==> src/rtl/mem_port_arbiter_pkg.sv <==
`default_nettype none
// ============================================================================
//  Module      : mem_port_arbiter_pkg
//  Description : Shared types and constants for the IF/MEM memory-port
//                arbiter: FSM state encoding, starvation counter sizing and
//                a saturating-increment helper.
//  Revision    : 1.0 - initial release
// ============================================================================
package mem_port_arbiter_pkg;

  // Arbiter FSM states
  typedef enum logic [1:0] {
    ARB_IDLE    = 2'd0,
    ARB_IF_BUSY = 2'd1,
    ARB_DM_BUSY = 2'd2
  } arb_state_t;

  // Default bus geometry
  localparam int c_ADDR_W_DEF     = 32;
  localparam int c_DATA_W_DEF     = 32;

  // Default number of consecutive data grants tolerated while a fetch waits
  localparam int c_STARVE_MAX_DEF = 4;

  // Starvation counter width; covers the legal STARVE_MAX range of 1..15
  localparam int c_STARVE_W       = 4;

  // Byte-enable pattern used for instruction fetches (always a full word)
  localparam logic [3:0] c_BE_FULL = 4'hF;

  // Increment that holds at the limit instead of wrapping
  function automatic logic [c_STARVE_W-1:0] f_sat_inc(
    input logic [c_STARVE_W-1:0] cur,
    input logic [c_STARVE_W-1:0] lim
  );
    if (cur >= lim) begin
      return lim;
    end
    return cur + 1'b1;
  endfunction

endpackage : mem_port_arbiter_pkg
`default_nettype wire

==> src/rtl/mem_port_arbiter_if.sv <==
`default_nettype none
// ============================================================================
//  Module      : mem_port_arbiter_if
//  Description : Bundle of the fetch port, data port and unified memory bus
//                signals around the memory-port arbiter. The slave modport is
//                the arbiter's view; the master modport is the view of the
//                surrounding pipeline and memory model.
//  Revision    : 1.0 - initial release
// ============================================================================
interface mem_port_arbiter_if #(
  parameter int ADDR_W = 32,
  parameter int DATA_W = 32
);

  // Instruction-fetch port
  logic              if_req_i;
  logic [ADDR_W-1:0] if_addr_i;
  logic              if_flush_i;
  logic [DATA_W-1:0] if_rdata_o;
  logic              if_valid_o;
  logic              if_stall_o;

  // Data-memory port
  logic              dm_req_i;
  logic              dm_we_i;
  logic [3:0]        dm_be_i;
  logic [ADDR_W-1:0] dm_addr_i;
  logic [DATA_W-1:0] dm_wdata_i;
  logic [DATA_W-1:0] dm_rdata_o;
  logic              dm_valid_o;
  logic              dm_stall_o;

  // Unified memory bus
  logic              bus_req_o;
  logic              bus_we_o;
  logic [3:0]        bus_be_o;
  logic [ADDR_W-1:0] bus_addr_o;
  logic [DATA_W-1:0] bus_wdata_o;
  logic [DATA_W-1:0] bus_rdata_i;
  logic              bus_ready_i;

  // Arbiter side
  modport slave (
    input  if_req_i, if_addr_i, if_flush_i,
    output if_rdata_o, if_valid_o, if_stall_o,
    input  dm_req_i, dm_we_i, dm_be_i, dm_addr_i, dm_wdata_i,
    output dm_rdata_o, dm_valid_o, dm_stall_o,
    output bus_req_o, bus_we_o, bus_be_o, bus_addr_o, bus_wdata_o,
    input  bus_rdata_i, bus_ready_i
  );

  // Pipeline / memory side
  modport master (
    output if_req_i, if_addr_i, if_flush_i,
    input  if_rdata_o, if_valid_o, if_stall_o,
    output dm_req_i, dm_we_i, dm_be_i, dm_addr_i, dm_wdata_i,
    input  dm_rdata_o, dm_valid_o, dm_stall_o,
    input  bus_req_o, bus_we_o, bus_be_o, bus_addr_o, bus_wdata_o,
    output bus_rdata_i, bus_ready_i
  );

endinterface : mem_port_arbiter_if
`default_nettype wire

==> src/rtl/mem_port_arbiter.sv <==
`default_nettype none
// ============================================================================
//  Module      : mem_port_arbiter
//  Description : Shares one single-port memory bus between the instruction
//                fetch requester and the MEM-stage load/store requester.
//                One transaction at a time; the data port has priority, but
//                a waiting fetch wins after STARVE_MAX consecutive data
//                grants. Produces per-port stall signals for the pipeline.
//  Revision    : 1.0 - initial release
// ============================================================================
module mem_port_arbiter
  import mem_port_arbiter_pkg::*;
#(
  parameter int ADDR_W     = c_ADDR_W_DEF,
  parameter int DATA_W     = c_DATA_W_DEF,
  parameter int STARVE_MAX = c_STARVE_MAX_DEF
) (
  input  logic                clk,
  input  logic                rst,
  mem_port_arbiter_if.slave   io
);

  localparam logic [c_STARVE_W-1:0] c_STARVE_LIM = c_STARVE_W'(STARVE_MAX);

  // --------------------------------------------------------------------------
  // State
  // --------------------------------------------------------------------------
  arb_state_t              r_state;
  logic [c_STARVE_W-1:0]   r_starve;
  logic                    r_drop;

  logic                    r_bus_req;
  logic                    r_bus_we;
  logic [3:0]              r_bus_be;
  logic [ADDR_W-1:0]       r_bus_addr;
  logic [DATA_W-1:0]       r_bus_wdata;

  logic [DATA_W-1:0]       r_if_rdata;
  logic                    r_if_valid;
  logic [DATA_W-1:0]       r_dm_rdata;
  logic                    r_dm_valid;

  // --------------------------------------------------------------------------
  // Combinational decode
  // --------------------------------------------------------------------------
  logic w_if_valid;
  logic w_if_elig;
  logic w_dm_elig;
  logic w_pick_if;
  logic w_pick_dm;
  logic w_done;
  logic w_if_discard;

  // A redirect in the completion cycle kills the pulse that would announce
  // the stale instruction.
  assign w_if_valid   = r_if_valid & ~io.if_flush_i;

  // A port is ineligible in its own completion cycle so a request that is
  // still held high is not granted twice.
  assign w_if_elig    = io.if_req_i & ~w_if_valid & ~io.if_flush_i;
  assign w_dm_elig    = io.dm_req_i & ~r_dm_valid;

  // Data wins ties unless the fetch has already waited out STARVE_MAX grants
  assign w_pick_if    = w_if_elig & (~w_dm_elig | (r_starve == c_STARVE_LIM));
  assign w_pick_dm    = w_dm_elig & ~w_pick_if;

  // bus_req_o is only high in a busy state, so ready outside one is ignored
  assign w_done       = r_bus_req & io.bus_ready_i;

  // Fetch result is thrown away if a flush arrived during or at completion
  assign w_if_discard = r_drop | io.if_flush_i;

  // --------------------------------------------------------------------------
  // Arbiter FSM, bus command registers, result capture and starvation count
  // --------------------------------------------------------------------------
  always_ff @(posedge clk) begin
    if (rst) begin
      r_state     <= ARB_IDLE;
      r_starve    <= '0;
      r_drop      <= 1'b0;
      r_bus_req   <= 1'b0;
      r_bus_we    <= 1'b0;
      r_bus_be    <= '0;
      r_bus_addr  <= '0;
      r_bus_wdata <= '0;
      r_if_rdata  <= '0;
      r_if_valid  <= 1'b0;
      r_dm_rdata  <= '0;
      r_dm_valid  <= 1'b0;
    end else begin
      // Completion pulses last exactly one cycle
      r_if_valid <= 1'b0;
      r_dm_valid <= 1'b0;

      case (r_state)
        ARB_IDLE: begin
          if (w_pick_if) begin
            r_state     <= ARB_IF_BUSY;
            r_bus_req   <= 1'b1;
            r_bus_we    <= 1'b0;
            r_bus_be    <= c_BE_FULL;
            r_bus_addr  <= io.if_addr_i;
            r_bus_wdata <= '0;
            r_starve    <= '0;
          end else if (w_pick_dm) begin
            r_state     <= ARB_DM_BUSY;
            r_bus_req   <= 1'b1;
            r_bus_we    <= io.dm_we_i;
            r_bus_be    <= io.dm_be_i;
            r_bus_addr  <= io.dm_addr_i;
            r_bus_wdata <= io.dm_wdata_i;
            // Only data grants that keep a fetch waiting count as starvation
            if (io.if_req_i) begin
              r_starve <= f_sat_inc(r_starve, c_STARVE_LIM);
            end else begin
              r_starve <= '0;
            end
          end else if (!io.if_req_i) begin
            r_starve <= '0;
          end
        end

        ARB_IF_BUSY: begin
          if (w_done) begin
            r_state   <= ARB_IDLE;
            r_bus_req <= 1'b0;
            r_drop    <= 1'b0;
            if (!w_if_discard) begin
              r_if_rdata <= io.bus_rdata_i;
              r_if_valid <= 1'b1;
            end
          end else if (io.if_flush_i) begin
            // The bus cannot abort, so remember to swallow the result
            r_drop <= 1'b1;
          end
        end

        ARB_DM_BUSY: begin
          if (w_done) begin
            r_state    <= ARB_IDLE;
            r_bus_req  <= 1'b0;
            r_dm_valid <= 1'b1;
            // Stores keep the last load result visible
            if (!r_bus_we) begin
              r_dm_rdata <= io.bus_rdata_i;
            end
          end
        end

        default: begin
          r_state   <= ARB_IDLE;
          r_bus_req <= 1'b0;
        end
      endcase
    end
  end

  // --------------------------------------------------------------------------
  // Outputs
  // --------------------------------------------------------------------------
  assign io.bus_req_o   = r_bus_req;
  assign io.bus_we_o    = r_bus_we;
  assign io.bus_be_o    = r_bus_be;
  assign io.bus_addr_o  = r_bus_addr;
  assign io.bus_wdata_o = r_bus_wdata;

  assign io.if_rdata_o  = r_if_rdata;
  assign io.if_valid_o  = w_if_valid;
  assign io.if_stall_o  = io.if_req_i & ~w_if_valid;

  assign io.dm_rdata_o  = r_dm_rdata;
  assign io.dm_valid_o  = r_dm_valid;
  assign io.dm_stall_o  = io.dm_req_i & ~r_dm_valid;

  // A data request must stay up until its transaction completes
  a_dm_req_held : assert property (
    @(posedge clk) disable iff (rst) (r_state == ARB_DM_BUSY) |-> io.dm_req_i
  );

endmodule : mem_port_arbiter
`default_nettype wire
==> src/flat_wrapper.sv <==
// flat-port wrapper written by rule: the top's interface ports become plain ports
module mem_port_arbiter_flat import mem_port_arbiter_pkg::*;
#(
  parameter int ADDR_W     = c_ADDR_W_DEF,
  parameter int DATA_W     = c_DATA_W_DEF,
  parameter int STARVE_MAX = c_STARVE_MAX_DEF
)
  (clk, rst, io_if_req_i, io_if_addr_i, io_if_flush_i, io_if_rdata_o, io_if_valid_o, io_if_stall_o, io_dm_req_i, io_dm_we_i, io_dm_be_i, io_dm_addr_i, io_dm_wdata_i, io_dm_rdata_o, io_dm_valid_o, io_dm_stall_o, io_bus_req_o, io_bus_we_o, io_bus_be_o, io_bus_addr_o, io_bus_wdata_o, io_bus_rdata_i, io_bus_ready_i);
  mem_port_arbiter_if #(.ADDR_W(ADDR_W), .DATA_W(DATA_W)) io_i ();
  input  logic clk;
  input  logic rst;
  input wire logic [$bits(io_i.if_req_i)-1:0] io_if_req_i;
  input wire logic [$bits(io_i.if_addr_i)-1:0] io_if_addr_i;
  input wire logic [$bits(io_i.if_flush_i)-1:0] io_if_flush_i;
  output wire logic [$bits(io_i.if_rdata_o)-1:0] io_if_rdata_o;
  output wire logic [$bits(io_i.if_valid_o)-1:0] io_if_valid_o;
  output wire logic [$bits(io_i.if_stall_o)-1:0] io_if_stall_o;
  input wire logic [$bits(io_i.dm_req_i)-1:0] io_dm_req_i;
  input wire logic [$bits(io_i.dm_we_i)-1:0] io_dm_we_i;
  input wire logic [$bits(io_i.dm_be_i)-1:0] io_dm_be_i;
  input wire logic [$bits(io_i.dm_addr_i)-1:0] io_dm_addr_i;
  input wire logic [$bits(io_i.dm_wdata_i)-1:0] io_dm_wdata_i;
  output wire logic [$bits(io_i.dm_rdata_o)-1:0] io_dm_rdata_o;
  output wire logic [$bits(io_i.dm_valid_o)-1:0] io_dm_valid_o;
  output wire logic [$bits(io_i.dm_stall_o)-1:0] io_dm_stall_o;
  output wire logic [$bits(io_i.bus_req_o)-1:0] io_bus_req_o;
  output wire logic [$bits(io_i.bus_we_o)-1:0] io_bus_we_o;
  output wire logic [$bits(io_i.bus_be_o)-1:0] io_bus_be_o;
  output wire logic [$bits(io_i.bus_addr_o)-1:0] io_bus_addr_o;
  output wire logic [$bits(io_i.bus_wdata_o)-1:0] io_bus_wdata_o;
  input wire logic [$bits(io_i.bus_rdata_i)-1:0] io_bus_rdata_i;
  input wire logic [$bits(io_i.bus_ready_i)-1:0] io_bus_ready_i;
  assign io_i.if_req_i = io_if_req_i;
  assign io_i.if_addr_i = io_if_addr_i;
  assign io_i.if_flush_i = io_if_flush_i;
  assign io_if_rdata_o = io_i.if_rdata_o;
  assign io_if_valid_o = io_i.if_valid_o;
  assign io_if_stall_o = io_i.if_stall_o;
  assign io_i.dm_req_i = io_dm_req_i;
  assign io_i.dm_we_i = io_dm_we_i;
  assign io_i.dm_be_i = io_dm_be_i;
  assign io_i.dm_addr_i = io_dm_addr_i;
  assign io_i.dm_wdata_i = io_dm_wdata_i;
  assign io_dm_rdata_o = io_i.dm_rdata_o;
  assign io_dm_valid_o = io_i.dm_valid_o;
  assign io_dm_stall_o = io_i.dm_stall_o;
  assign io_bus_req_o = io_i.bus_req_o;
  assign io_bus_we_o = io_i.bus_we_o;
  assign io_bus_be_o = io_i.bus_be_o;
  assign io_bus_addr_o = io_i.bus_addr_o;
  assign io_bus_wdata_o = io_i.bus_wdata_o;
  assign io_i.bus_rdata_i = io_bus_rdata_i;
  assign io_i.bus_ready_i = io_bus_ready_i;
  mem_port_arbiter #(.ADDR_W(ADDR_W), .DATA_W(DATA_W), .STARVE_MAX(STARVE_MAX)) u_core (.clk(clk), .rst(rst), .io(io_i));
endmodule
==> config.mk <==
export PLATFORM = ihp-sg13g2
export DESIGN_NAME = mem_port_arbiter_flat
export DESIGN_NICKNAME = d
export VERILOG_FILES = /design/src/rtl/mem_port_arbiter_pkg.sv /design/src/rtl/mem_port_arbiter_if.sv /design/src/rtl/mem_port_arbiter.sv /design/src/flat_wrapper.sv
export SDC_FILE = /design/constraint.sdc
export NUM_CORES = 1
export LEC_CHECK = 0
export BUFFER_PORTS_ARGS = -buffer_cell sg13g2_buf_2
export CORE_MARGIN = 35
export CORE_UTILIZATION = 50
export DETAILED_ROUTE_END_ITERATION = 8
export PLACE_DENSITY = 0.82
export SYNTH_ARGS = -nofsm -noshare
export SYNTH_HDL_FRONTEND = slang
export SYNTH_SLANG_ARGS = --single-unit
==> constraint.sdc <==
create_clock -name clk -period 1.9 [get_ports clk]
set_clock_uncertainty 0.15 [all_clocks]
set_input_delay 0.38 -clock clk [delete_from_list [all_inputs] [get_ports clk]]
set_output_delay 0.38 -clock clk [all_outputs]
set_load 0.005 [all_outputs]
==> results of run 1 <==
-- power breakdown --
| group | switching (mW) | total [mW] | internal, mW |
|---|---|---|---|
| clock | 1.08 | 3.60 | 2.51 |
| sequential | 0.0580 | 4.32 | 4.26 |
| combinational | 0.341 | 0.616 | 0.275 |
-- cell usage after synthesis --
master    instances  area (µm²)
buf_1            17         123
a21oi_1         101         916
nor3_2            2        32.7
nor4_1            1        10.9
o21ai_1          38         345
a21o_1            1        12.7
or3_1             3        38.1
nand2_1         201        1460
a221oi_1         36         523
or2_1             1        9.07
nor2_2            1        10.9
nor3_1            5        45.4
nor2b_1           3        27.2
and2_1            2        18.1
tiehi             1        7.26
dfrbpq_1        142        6960
nand3_1           2        18.1
buf_2            14         127
nand2b_2          2        29.0
a22oi_1           2        21.7
buf_16            1        45.4
inv_1            77         419
nand2b_1          3        27.2
nand4_1           1        10.9
a21oi_2           2        29.0
buf_4            12         174
nor2_1            5        36.3
buf_8             8         189
-- worst paths after layout --
check                            start                         to  cells after the start
max reg2reg          u_core.r_state[0]   u_core.io.if_rdata_o[22]                      7
min reg2reg  u_core.io.bus_wdata_o[24]  u_core.io.bus_wdata_o[24]                      2
max                  u_core.r_state[0]   u_core.io.if_rdata_o[22]                      7
min                  io_dm_wdata_i[11]  u_core.io.bus_wdata_o[11]                      3
-- sequential cells by signal, summed over array words and instances (netlist names) --
signal and cells:
u_core.io.bus_addr_o 32, u_core.io.bus_be_o 4, u_core.io.bus_req_o 1, u_core.io.bus_wdata_o 32, u_core.io.bus_we_o 1, u_core.io.dm_rdata_o 32, u_core.io.dm_valid_o 1, u_core.io.if_rdata_o 32
u_core.r_drop 1, u_core.r_if_valid 1, u_core.r_starve 3, u_core.r_state 2
-- stage by stage --
step / util / hold slack (ns)
6_report: 0.745 / 0.0349
5_1_grt: 0.745 / 0.00787
4_1_cts: 0.745 / 0.0113
3_5_place_dp: 0.675 / 0.127
3_3_place_gp: 0.675 / 0.122
2_1_floorplan: - / 0.120
-- critical path, cell delays in order (launching register included) --
cell	delay (ns)
dfrbpq_1	0.25
buf_1	0.17
nor2b_1	0.17
nand2b_2	0.09
nor3_2	0.23
buf_1	0.25
nand2_1	0.11
a21oi_1	0.08
-- layer usage --
layer / wire (µm) / vias up / GRT usage
Metal1: - / 3210 / -
Metal2: 18900 / 2810 / 0.235
Metal3: 14600 / 150 / 0.137
Metal4: 1080 / 0 / 0
Metal5: 0 / - / 0
-- layout make-up --
class                           instances  area (µm²)  share of cell area
Sequential cell                       142        6960               0.415
Timing Repair Buffer                  349        3160               0.189
Multi-Input combinational cell        412        3620               0.216
Tie cell                              142        1030              0.0615
Clock buffer                           49        1500              0.0897
Inverter                               77         419              0.0250
Clock inverter                         14        76.2             0.00454
-- cell families (layout without fill, tap and decap cells) --
kind of cell           Yosys count  after routing  share of synthesized area
AND/OR/NAND/NOR                232            232                      0.152
AO/OA/AOI/OAI                  180            180                      0.158
other                            1            142                   0.000622
flip-flops                     142            142                      0.597
buffers and inverters          129            489                     0.0924
==> out/qor.csv, run 1 <==
metric,value,unit
status,"finished, violations left",
violations,max-fanout violations,
clock.fmax,0.614,GHz
port_buffers,276,
wl_per_cell,29.2,µm
gp_congestion,0.593,
worst_pin_slew,0.336,ns
cp_max_fo,8,
h-tree-depth,5,
layout_commonest_cell,buf_2,
arrival,1.71,ns
ys_ff_latch,142,
cap_viol_max_count,0,
drive_gt1_frac,0.303,
worst_slack,0.272,ns
clk_pin_slew,0.03,ns
synth_cell_types,28,
clk_latency,0.37,ns
grt.total_usage,0.0903,
grt-ovfl-total,0,
hold_class,input port to flip-flop,
yosysSeqAreaShare,0.597,
grt_first_pass_wirelength,48700,µm
syn_inst,684,
final-setup-viol-count,0,
num_tap_cells,0,
critPathKind,flip-flop to flip-flop,
layout_common_cells,"buf_2 (288), nand2_1 (201), dfrbpq_1 (142), tiehi (142), a21oi_1 (101)",
clock_path_buffers,3,
die_w,223,µm
ios,277,
wl,34600,µm
final.setup.tns,0,ns
cts_root_buffer,buf_8,
num-fill-cells,965,
crit_path_start_kind,flip-flop,
place_inst,1122,
endpoint_kind,flip-flop,
drc_errors,0,
clock-sinks,142,
design_area,16800,µm²
grt_antenna_before_repair,0,
cts_tree,done,
relSlewSlack,0.866,
firstDrtPassIters,5,
coreArea,22500,µm²
vias_per_cell,5.21,
rrSetupSlack,0.27,ns
vias,6170,
numCtsBuffers,49,
dieHeight,223,µm
power.density,509,nW/µm²
dieArea,49600,µm²
postCtsSetupBuffers,0,
p_total,8.53,mW
cts_resized,0,
synth_area_per_cell,17.0,µm²
grt_pass1_vias,6311,
ctsHoldBuffers,0,
drv_fanout,1,
rsz0062_at_grt,no,
placed_cell_area,15200,µm²
finalNetCount,1312,
grt_start_max_net_pins,17,
min_period,1.63,ns
p_leak,490,nW
drv_slew,0,
finalNonFillerCells,1185,
netlist_area,11700,µm²
initial_core_util,0.518,
irDropWorstVdd,0.0156,V
hold_viol,0,
ys_warn_count,1,
drt_iter0_drc,331,
diodes,0,
syn2layout_area_growth,43.8,%
crit_required,1.99,ns
postRouteAntennaNets,0,
dp_slack,0.122,ns
hpwlAfterDp,28500,µm
fin_crit_sh,0.857,
row_count,39,
No activity file was read; power rests on OpenSTA's default activity.
==> run 2, diff against run 1 <==
Settings changed: CORE_ASPECT_RATIO from default to 1.2.
==> out/qor.csv, run 2 (synthesis gave the netlist of run 1 again) <==
metric,value,unit,change
swShare,0.172,,was 0.174
firstDrtPassIters,5,,unchanged
design_area,16700,µm²,was 16800 µm²
cp_max_fo,8,,unchanged
clock-sinks,142,,unchanged
worst_slack,0.451,ns,was 0.272 ns
power.density,509,nW/µm²,about the same
placed_cell_area,15100,µm²,was 15200 µm²
crit_path_start_kind,flip-flop,,unchanged
place_inst,1126,,was 1122
cap_viol_max_count,0,,unchanged
seq_power_share,0.508,,was 0.506
ios,277,,unchanged
crit_required,1.96,ns,was 1.99 ns
grt_first_pass_wirelength,48600,µm,was 48700 µm
utilization,0.737,,was 0.745
min_period,1.45,ns,was 1.63 ns
comb_power_share,0.069,,was 0.072
drv_fanout,1,,unchanged
status,"finished, violations left",,unchanged
num-fill-cells,1059,,was 965
worst_pin_slew,0.276,ns,was 0.336 ns
numCtsBuffers,49,,unchanged
cts_resized,0,,unchanged
dp_slack,0.183,ns,was 0.122 ns
grt-ovfl-total,0,,unchanged
whs,0.0396,ns,was 0.0349 ns
p_clk_frac,0.423,,was 0.422
power.internal,7.03,mW,was 7.05 mW
vias_per_cell,5.08,,was 5.21
arrival,1.51,ns,was 1.71 ns
r2r-start,u_core.io.dm_valid_o,,was u_core.r_state[0]
final-setup-viol-count,0,,unchanged
p_total,8.49,mW,was 8.53 mW
cts_root_buffer,buf_8,,unchanged
drc_errors,0,,unchanged
coreArea,22600,µm²,was 22500 µm²
endpoint_kind,flip-flop,,unchanged
critPathLaunch,u_core.io.dm_valid_o,,was u_core.r_state[0]
rsz0062_at_grt,no,,unchanged
dieArea,49700,µm²,was 49600 µm²
grt.total_usage,0.0885,,was 0.0903
postCtsSetupBuffers,0,,unchanged
hold_viol,0,,unchanged
clk_latency,0.36,ns,was 0.37 ns
grt_pass1_vias,6305,,was 6311
rrSetupSlack,0.45,ns,was 0.27 ns
switchingPower,1.46,mW,was 1.48 mW
layout_common_cells,"buf_2 (278), nand2_1 (201), dfrbpq_1 (142), tiehi (142), a21oi_1 (101)",,"was buf_2 (288), nand2_1 (201), dfrbpq_1 (142), tiehi (142), a21oi_1 (101)"
p_leak,485,nW,was 490 nW
drv_slew,0,,unchanged
hpwlAfterDp,28400,µm,was 28500 µm
diodes,0,,unchanged
initial_core_util,0.515,,was 0.518
drive_gt1_frac,0.281,,was 0.303
clock_path_buffers,3,,unchanged
postRouteAntennaNets,0,,unchanged
final.setup.tns,0,ns,unchanged
cp.depth,7,,unchanged
slowest_stage,buf_1,,was dfrbpq_1
grt_start_max_net_pins,17,,unchanged
r2r_end,u_core.io.bus_addr_o[10],,was u_core.io.if_rdata_o[22]
critPathMaxStageDelay,0.22,ns,was 0.25 ns
syn2layout_area_growth,43.0,%,was 43.8%
num_tap_cells,0,,unchanged
violations,max-fanout violations,,unchanged
wl,33800,µm,was 34600 µm
wl_per_cell,28.4,µm,was 29.2 µm
drt_iter0_drc,306,,was 331
h-tree-depth,5,,unchanged
ctsHoldBuffers,0,,unchanged
row_count,43,,was 39
worst-path-buf-inv,2,,unchanged
finalNetCount,1316,,was 1312
die_w,209,µm,was 223 µm
worstRegToRegCells,7,,unchanged
finalNonFillerCells,1189,,was 1185
cp-endpoint,u_core.io.bus_addr_o[10],,was u_core.io.if_rdata_o[22]
grt_antenna_before_repair,0,,unchanged
relSlewSlack,0.890,,was 0.866
clk_pin_slew,0.03,ns,about the same
fin_crit_sh,0.763,,was 0.857
clock.fmax,0.690,GHz,was 0.614 GHz
dieHeight,237,µm,was 223 µm
irDropWorstVdd,0.0107,V,was 0.0156 V
cts_tree,done,,unchanged
vias,6038,,was 6170
port_buffers,276,,unchanged
critPathKind,flip-flop to flip-flop,,unchanged
layout_commonest_cell,buf_2,,unchanged
gp_congestion,0.594,,was 0.593
hold_class,input port to flip-flop,,unchanged
critical-path-top-delay-family,buffers and inverters,,was simple AND/OR/NAND/NOR gates
crit_path_cell_trace,"nand2b_2, a21o_1, nand2_1, buf_1, buf_1, nand2_1, a221oi_1",,"was buf_1, nor2b_1, nand2b_2, nor3_2, buf_1, nand2_1, a21oi_1"
[run 2: cell count changes in the layout (fill, tap and decap cells not counted), sizes merged]
cell	previous run	this run
buf	398	402
[run 2: power by group through the flow]
stage / Clock [mW] / Sequential [mW] / Combinational (mW)
6_report: 3.59 / 4.31 / 0.585
5_1_grt: 3.75 / 4.33 / 0.660
3_3_place_gp: 0 / 4.34 / 0.566
4_1_cts: 3.62 / 4.31 / 0.586
3_5_place_dp: 0 / 4.35 / 0.580
2_1_floorplan: 0 / 4.34 / 0.293
[run 2: final cells by class]
type / count / area, µm² / share of cell area
Sequential cell: 142 / 6960 / 0.417
Multi-Input combinational cell: 412 / 3620 / 0.217
Timing Repair Buffer: 353 / 3070 / 0.184
Clock buffer: 49 / 1500 / 0.0902
Tie cell: 142 / 1030 / 0.0618
Inverter: 77 / 419 / 0.0251
Clock inverter: 14 / 76.2 / 0.00457
[run 2: worst min-delay path by stage]
stage / to / slack [ns] / cells past startpoint / from
4_1_cts: u_core.io.bus_wdata_o[9] / 0.02 / 3 / io_dm_wdata_i[9]
6_report: u_core.io.bus_wdata_o[0] / 0.04 / 3 / io_dm_wdata_i[0]
3_5_place_dp: u_core.io.bus_wdata_o[27] / 0.13 / 2 / u_core.io.bus_wdata_o[27]
2_1_floorplan: u_core.io.bus_wdata_o[0] / 0.12 / 2 / u_core.io.bus_wdata_o[0]
3_3_place_gp: u_core.io.bus_wdata_o[13] / 0.12 / 2 / u_core.io.bus_wdata_o[13]
5_1_grt: u_core.io.bus_wdata_o[0] / 0.02 / 3 / io_dm_wdata_i[0]
[run 2: per-layer routing]
layer | global-route usage | vias to the layer above | wire [µm]
Metal4 | 0.00212 | 0 | 1240
Metal1 | - | 3207 | -
Metal2 | 0.225 | 2681 | 18100
Metal5 | 0 | - | 0
Metal3 | 0.138 | 150 | 14500
[run 2: worst register-to-register path: stages (launching register included)]
cell	delay [ns]
dfrbpq_1	0.17
nand2b_2	0.14
a21o_1	0.14
nand2_1	0.07
buf_1	0.17
buf_1	0.22
nand2_1	0.10
a221oi_1	0.14
==> run 3, diff against run 2 <==
Clock period 1.9 ns to 1.4 ns, I/O delays scaled along.
==> out/qor.csv, run 3 (synthesis gave the netlist of run 1 again) <==
metric,value,unit,change
status,"finished, violations left",,unchanged
violations,"max-fanout violations, negative setup slack",,was max-fanout violations
port_buffers,276,,unchanged
firstDrtPassIters,5,,unchanged
wl_per_cell,34.1,µm,was 28.4 µm
numCtsBuffers,49,,unchanged
drive_gt1_frac,0.292,,was 0.281
initial_core_util,0.515,,unchanged
syn2layout_area_growth,65.8,%,was 43.0%
metal2_length,24100,µm,was 18100 µm
clock_path_buffers,3,,unchanged
num-fill-cells,700,,was 1059
layout_common_cells,"buf_2 (293), nand2_1 (197), tiehi (142), dfrbpq_1 (139), dlygate4sd3_1 (129)",,"was buf_2 (278), nand2_1 (201), dfrbpq_1 (142), tiehi (142), a21oi_1 (101)"
drv_slew,0,,unchanged
rrSetupSlack,-0.007,ns,was 0.45 ns
postRouteAntennaNets,0,,unchanged
irDropWorstVdd,0.0164,V,was 0.0107 V
clk_pin_slew,0.03,ns,about the same
worstRegToRegCells,6,,was 7
wl,45700,µm,was 33800 µm
num_tap_cells,0,,unchanged
hold_viol,0,,unchanged
coreArea,22600,µm²,unchanged
utilization,0.855,,was 0.737
worst_pin_slew,0.285,ns,was 0.276 ns
final.setup.tns,-0.00660,ns,was 0 ns
diodes,0,,unchanged
relSlewSlack,0.886,,was 0.890
whs_path_depth,3,,unchanged
drv_fanout,1,,unchanged
hold_end,u_core.io.bus_addr_o[2],,was u_core.io.bus_wdata_o[0]
whs,0.0479,ns,was 0.0396 ns
arrival,1.43,ns,was 1.51 ns
vias_per_cell,5.76,,was 5.08
r2r_end,u_core.io.bus_addr_o[11],,was u_core.io.bus_addr_o[10]
clk_latency,0.37,ns,was 0.36 ns
grt_pass1_vias,7323,,was 6305
h-tree-depth,5,,unchanged
drc_errors,0,,unchanged
cp_max_fo,8,,unchanged
clock-sinks,142,,unchanged
dieArea,49700,µm²,unchanged
critPathKind,flip-flop to flip-flop,,unchanged
gp_congestion,0.598,,was 0.594
worst_slack,-0.00660,ns,was 0.451 ns
metal4_length,4440,µm,was 1240 µm
grt.total_usage,0.117,,was 0.0885
row_count,43,,unchanged
grt_antenna_before_repair,0,,unchanged
ios,277,,unchanged
crit_required,1.43,ns,was 1.96 ns
r2r-start,u_core.r_if_valid,,was u_core.io.dm_valid_o
switchingPower,2.30,mW,was 1.46 mW
swShare,0.190,,was 0.172
p_total,12.1,mW,was 8.49 mW
layout_commonest_cell,buf_2,,unchanged
crit_path_start_kind,flip-flop,,unchanged
cap_viol_max_count,0,,unchanged
power.density,626,nW/µm²,was 509 nW/µm²
drt_iter0_drc,604,,was 306
rsz0062_at_grt,yes,,was no
power.internal,9.80,mW,was 7.03 mW
finalNetCount,1466,,was 1316
grt-ovfl-total,0,,unchanged
wl_metal3,17100,µm,was 14500 µm
fin_crit_sh,1.00,,was 0.763
hold_path_startpoint,io_if_addr_i[2],,was io_dm_wdata_i[0]
endpoint_kind,flip-flop,,unchanged
comb_power_share,0.099,,was 0.069
min_period,1.41,ns,was 1.45 ns
p_leak,413,nW,was 485 nW
hpwlAfterDp,28600,µm,was 28400 µm
die_w,209,µm,unchanged
seq_power_share,0.486,,was 0.508
p_clk_frac,0.415,,was 0.423
dieHeight,237,µm,unchanged
vias,7713,,was 6038
hold_class,input port to flip-flop,,unchanged
clock.fmax,0.711,GHz,was 0.690 GHz
cts_root_buffer,buf_8,,unchanged
grt_start_max_net_pins,17,,unchanged
grt_first_pass_wirelength,62800,µm,was 48600 µm
cts_tree,done,,unchanged
final-setup-viol-count,1,,was 0
==> run 3: worst max path at each step <==
stage / start / to / depth (start not counted)
global route: u_core.r_starve[0] / u_core.io.bus_addr_o[13] / 7
floorplan: io_if_flush_i / u_core.io.bus_addr_o[12] / 7
detailed placement: io_if_flush_i / u_core.io.bus_addr_o[20] / 8
finish: u_core.r_if_valid / u_core.io.bus_addr_o[11] / 6
global placement: io_if_flush_i / u_core.io.bus_addr_o[22] / 8
CTS: u_core.r_state[1] / u_core.io.bus_wdata_o[30] / 6
==> run 3: layer usage <==
layer / vias to the layer above / track usage / share of wire
Metal5: - / 0 / 0.00044
Metal4: 4 / 0.0181 / 0.097
Metal3: 515 / 0.153 / 0.37
Metal2: 3670 / 0.319 / 0.53
Metal1: 3524 / - / -
==> run 3: cell type report <==
cell class	count	area, µm²	share of cell area
Sequential cell	142	6960	0.360
Clock buffer	49	1500	0.0778
Tie cell	142	1030	0.0533
Multi-Input combinational cell	412	3660	0.189
Clock inverter	14	76.2	0.00394
Inverter	77	419	0.0217
Timing Repair Buffer	503	5680	0.294
==> run 3: per-stage QoR <==
step	worst slack [ns]	instances	area [µm²]
after floorplan	0.126	825	12700
final	-0.00660	1339	19300
after CTS	0.0431	1330	19200
after global routing	-0.0385	1339	19300
after detailed placement	-0.0323	1139	15500
after global placement	0.00588	1139	15500
==> run 3: critical path: stages, from the launching register on <==
cell and delay, ns:
dfrbpq_1 0.17, or2_1 0.13, o21ai_1 0.11, nand2_1 0.14, buf_4 0.14, buf_4 0.10, a221oi_1 0.28
==> run 3: what timing repair did <==
action / CTS / global route
resized for setup: 0 / 26
hold buffers: 128 / 1
hold endpoints to repair: 134 / 1
setup buffers: 0 / 8
endpoints found under the setup margin: 0 / 59
==> run 3: power groups by stage <==
stage	registers (mW)	clock network (mW)	logic, mW
floorplan	5.88	0	0.397
global placement	5.89	0	0.834
detailed placement	5.90	0	0.855
CTS	5.85	4.93	1.09
global route	5.89	5.21	1.28
finish	5.88	5.02	1.20
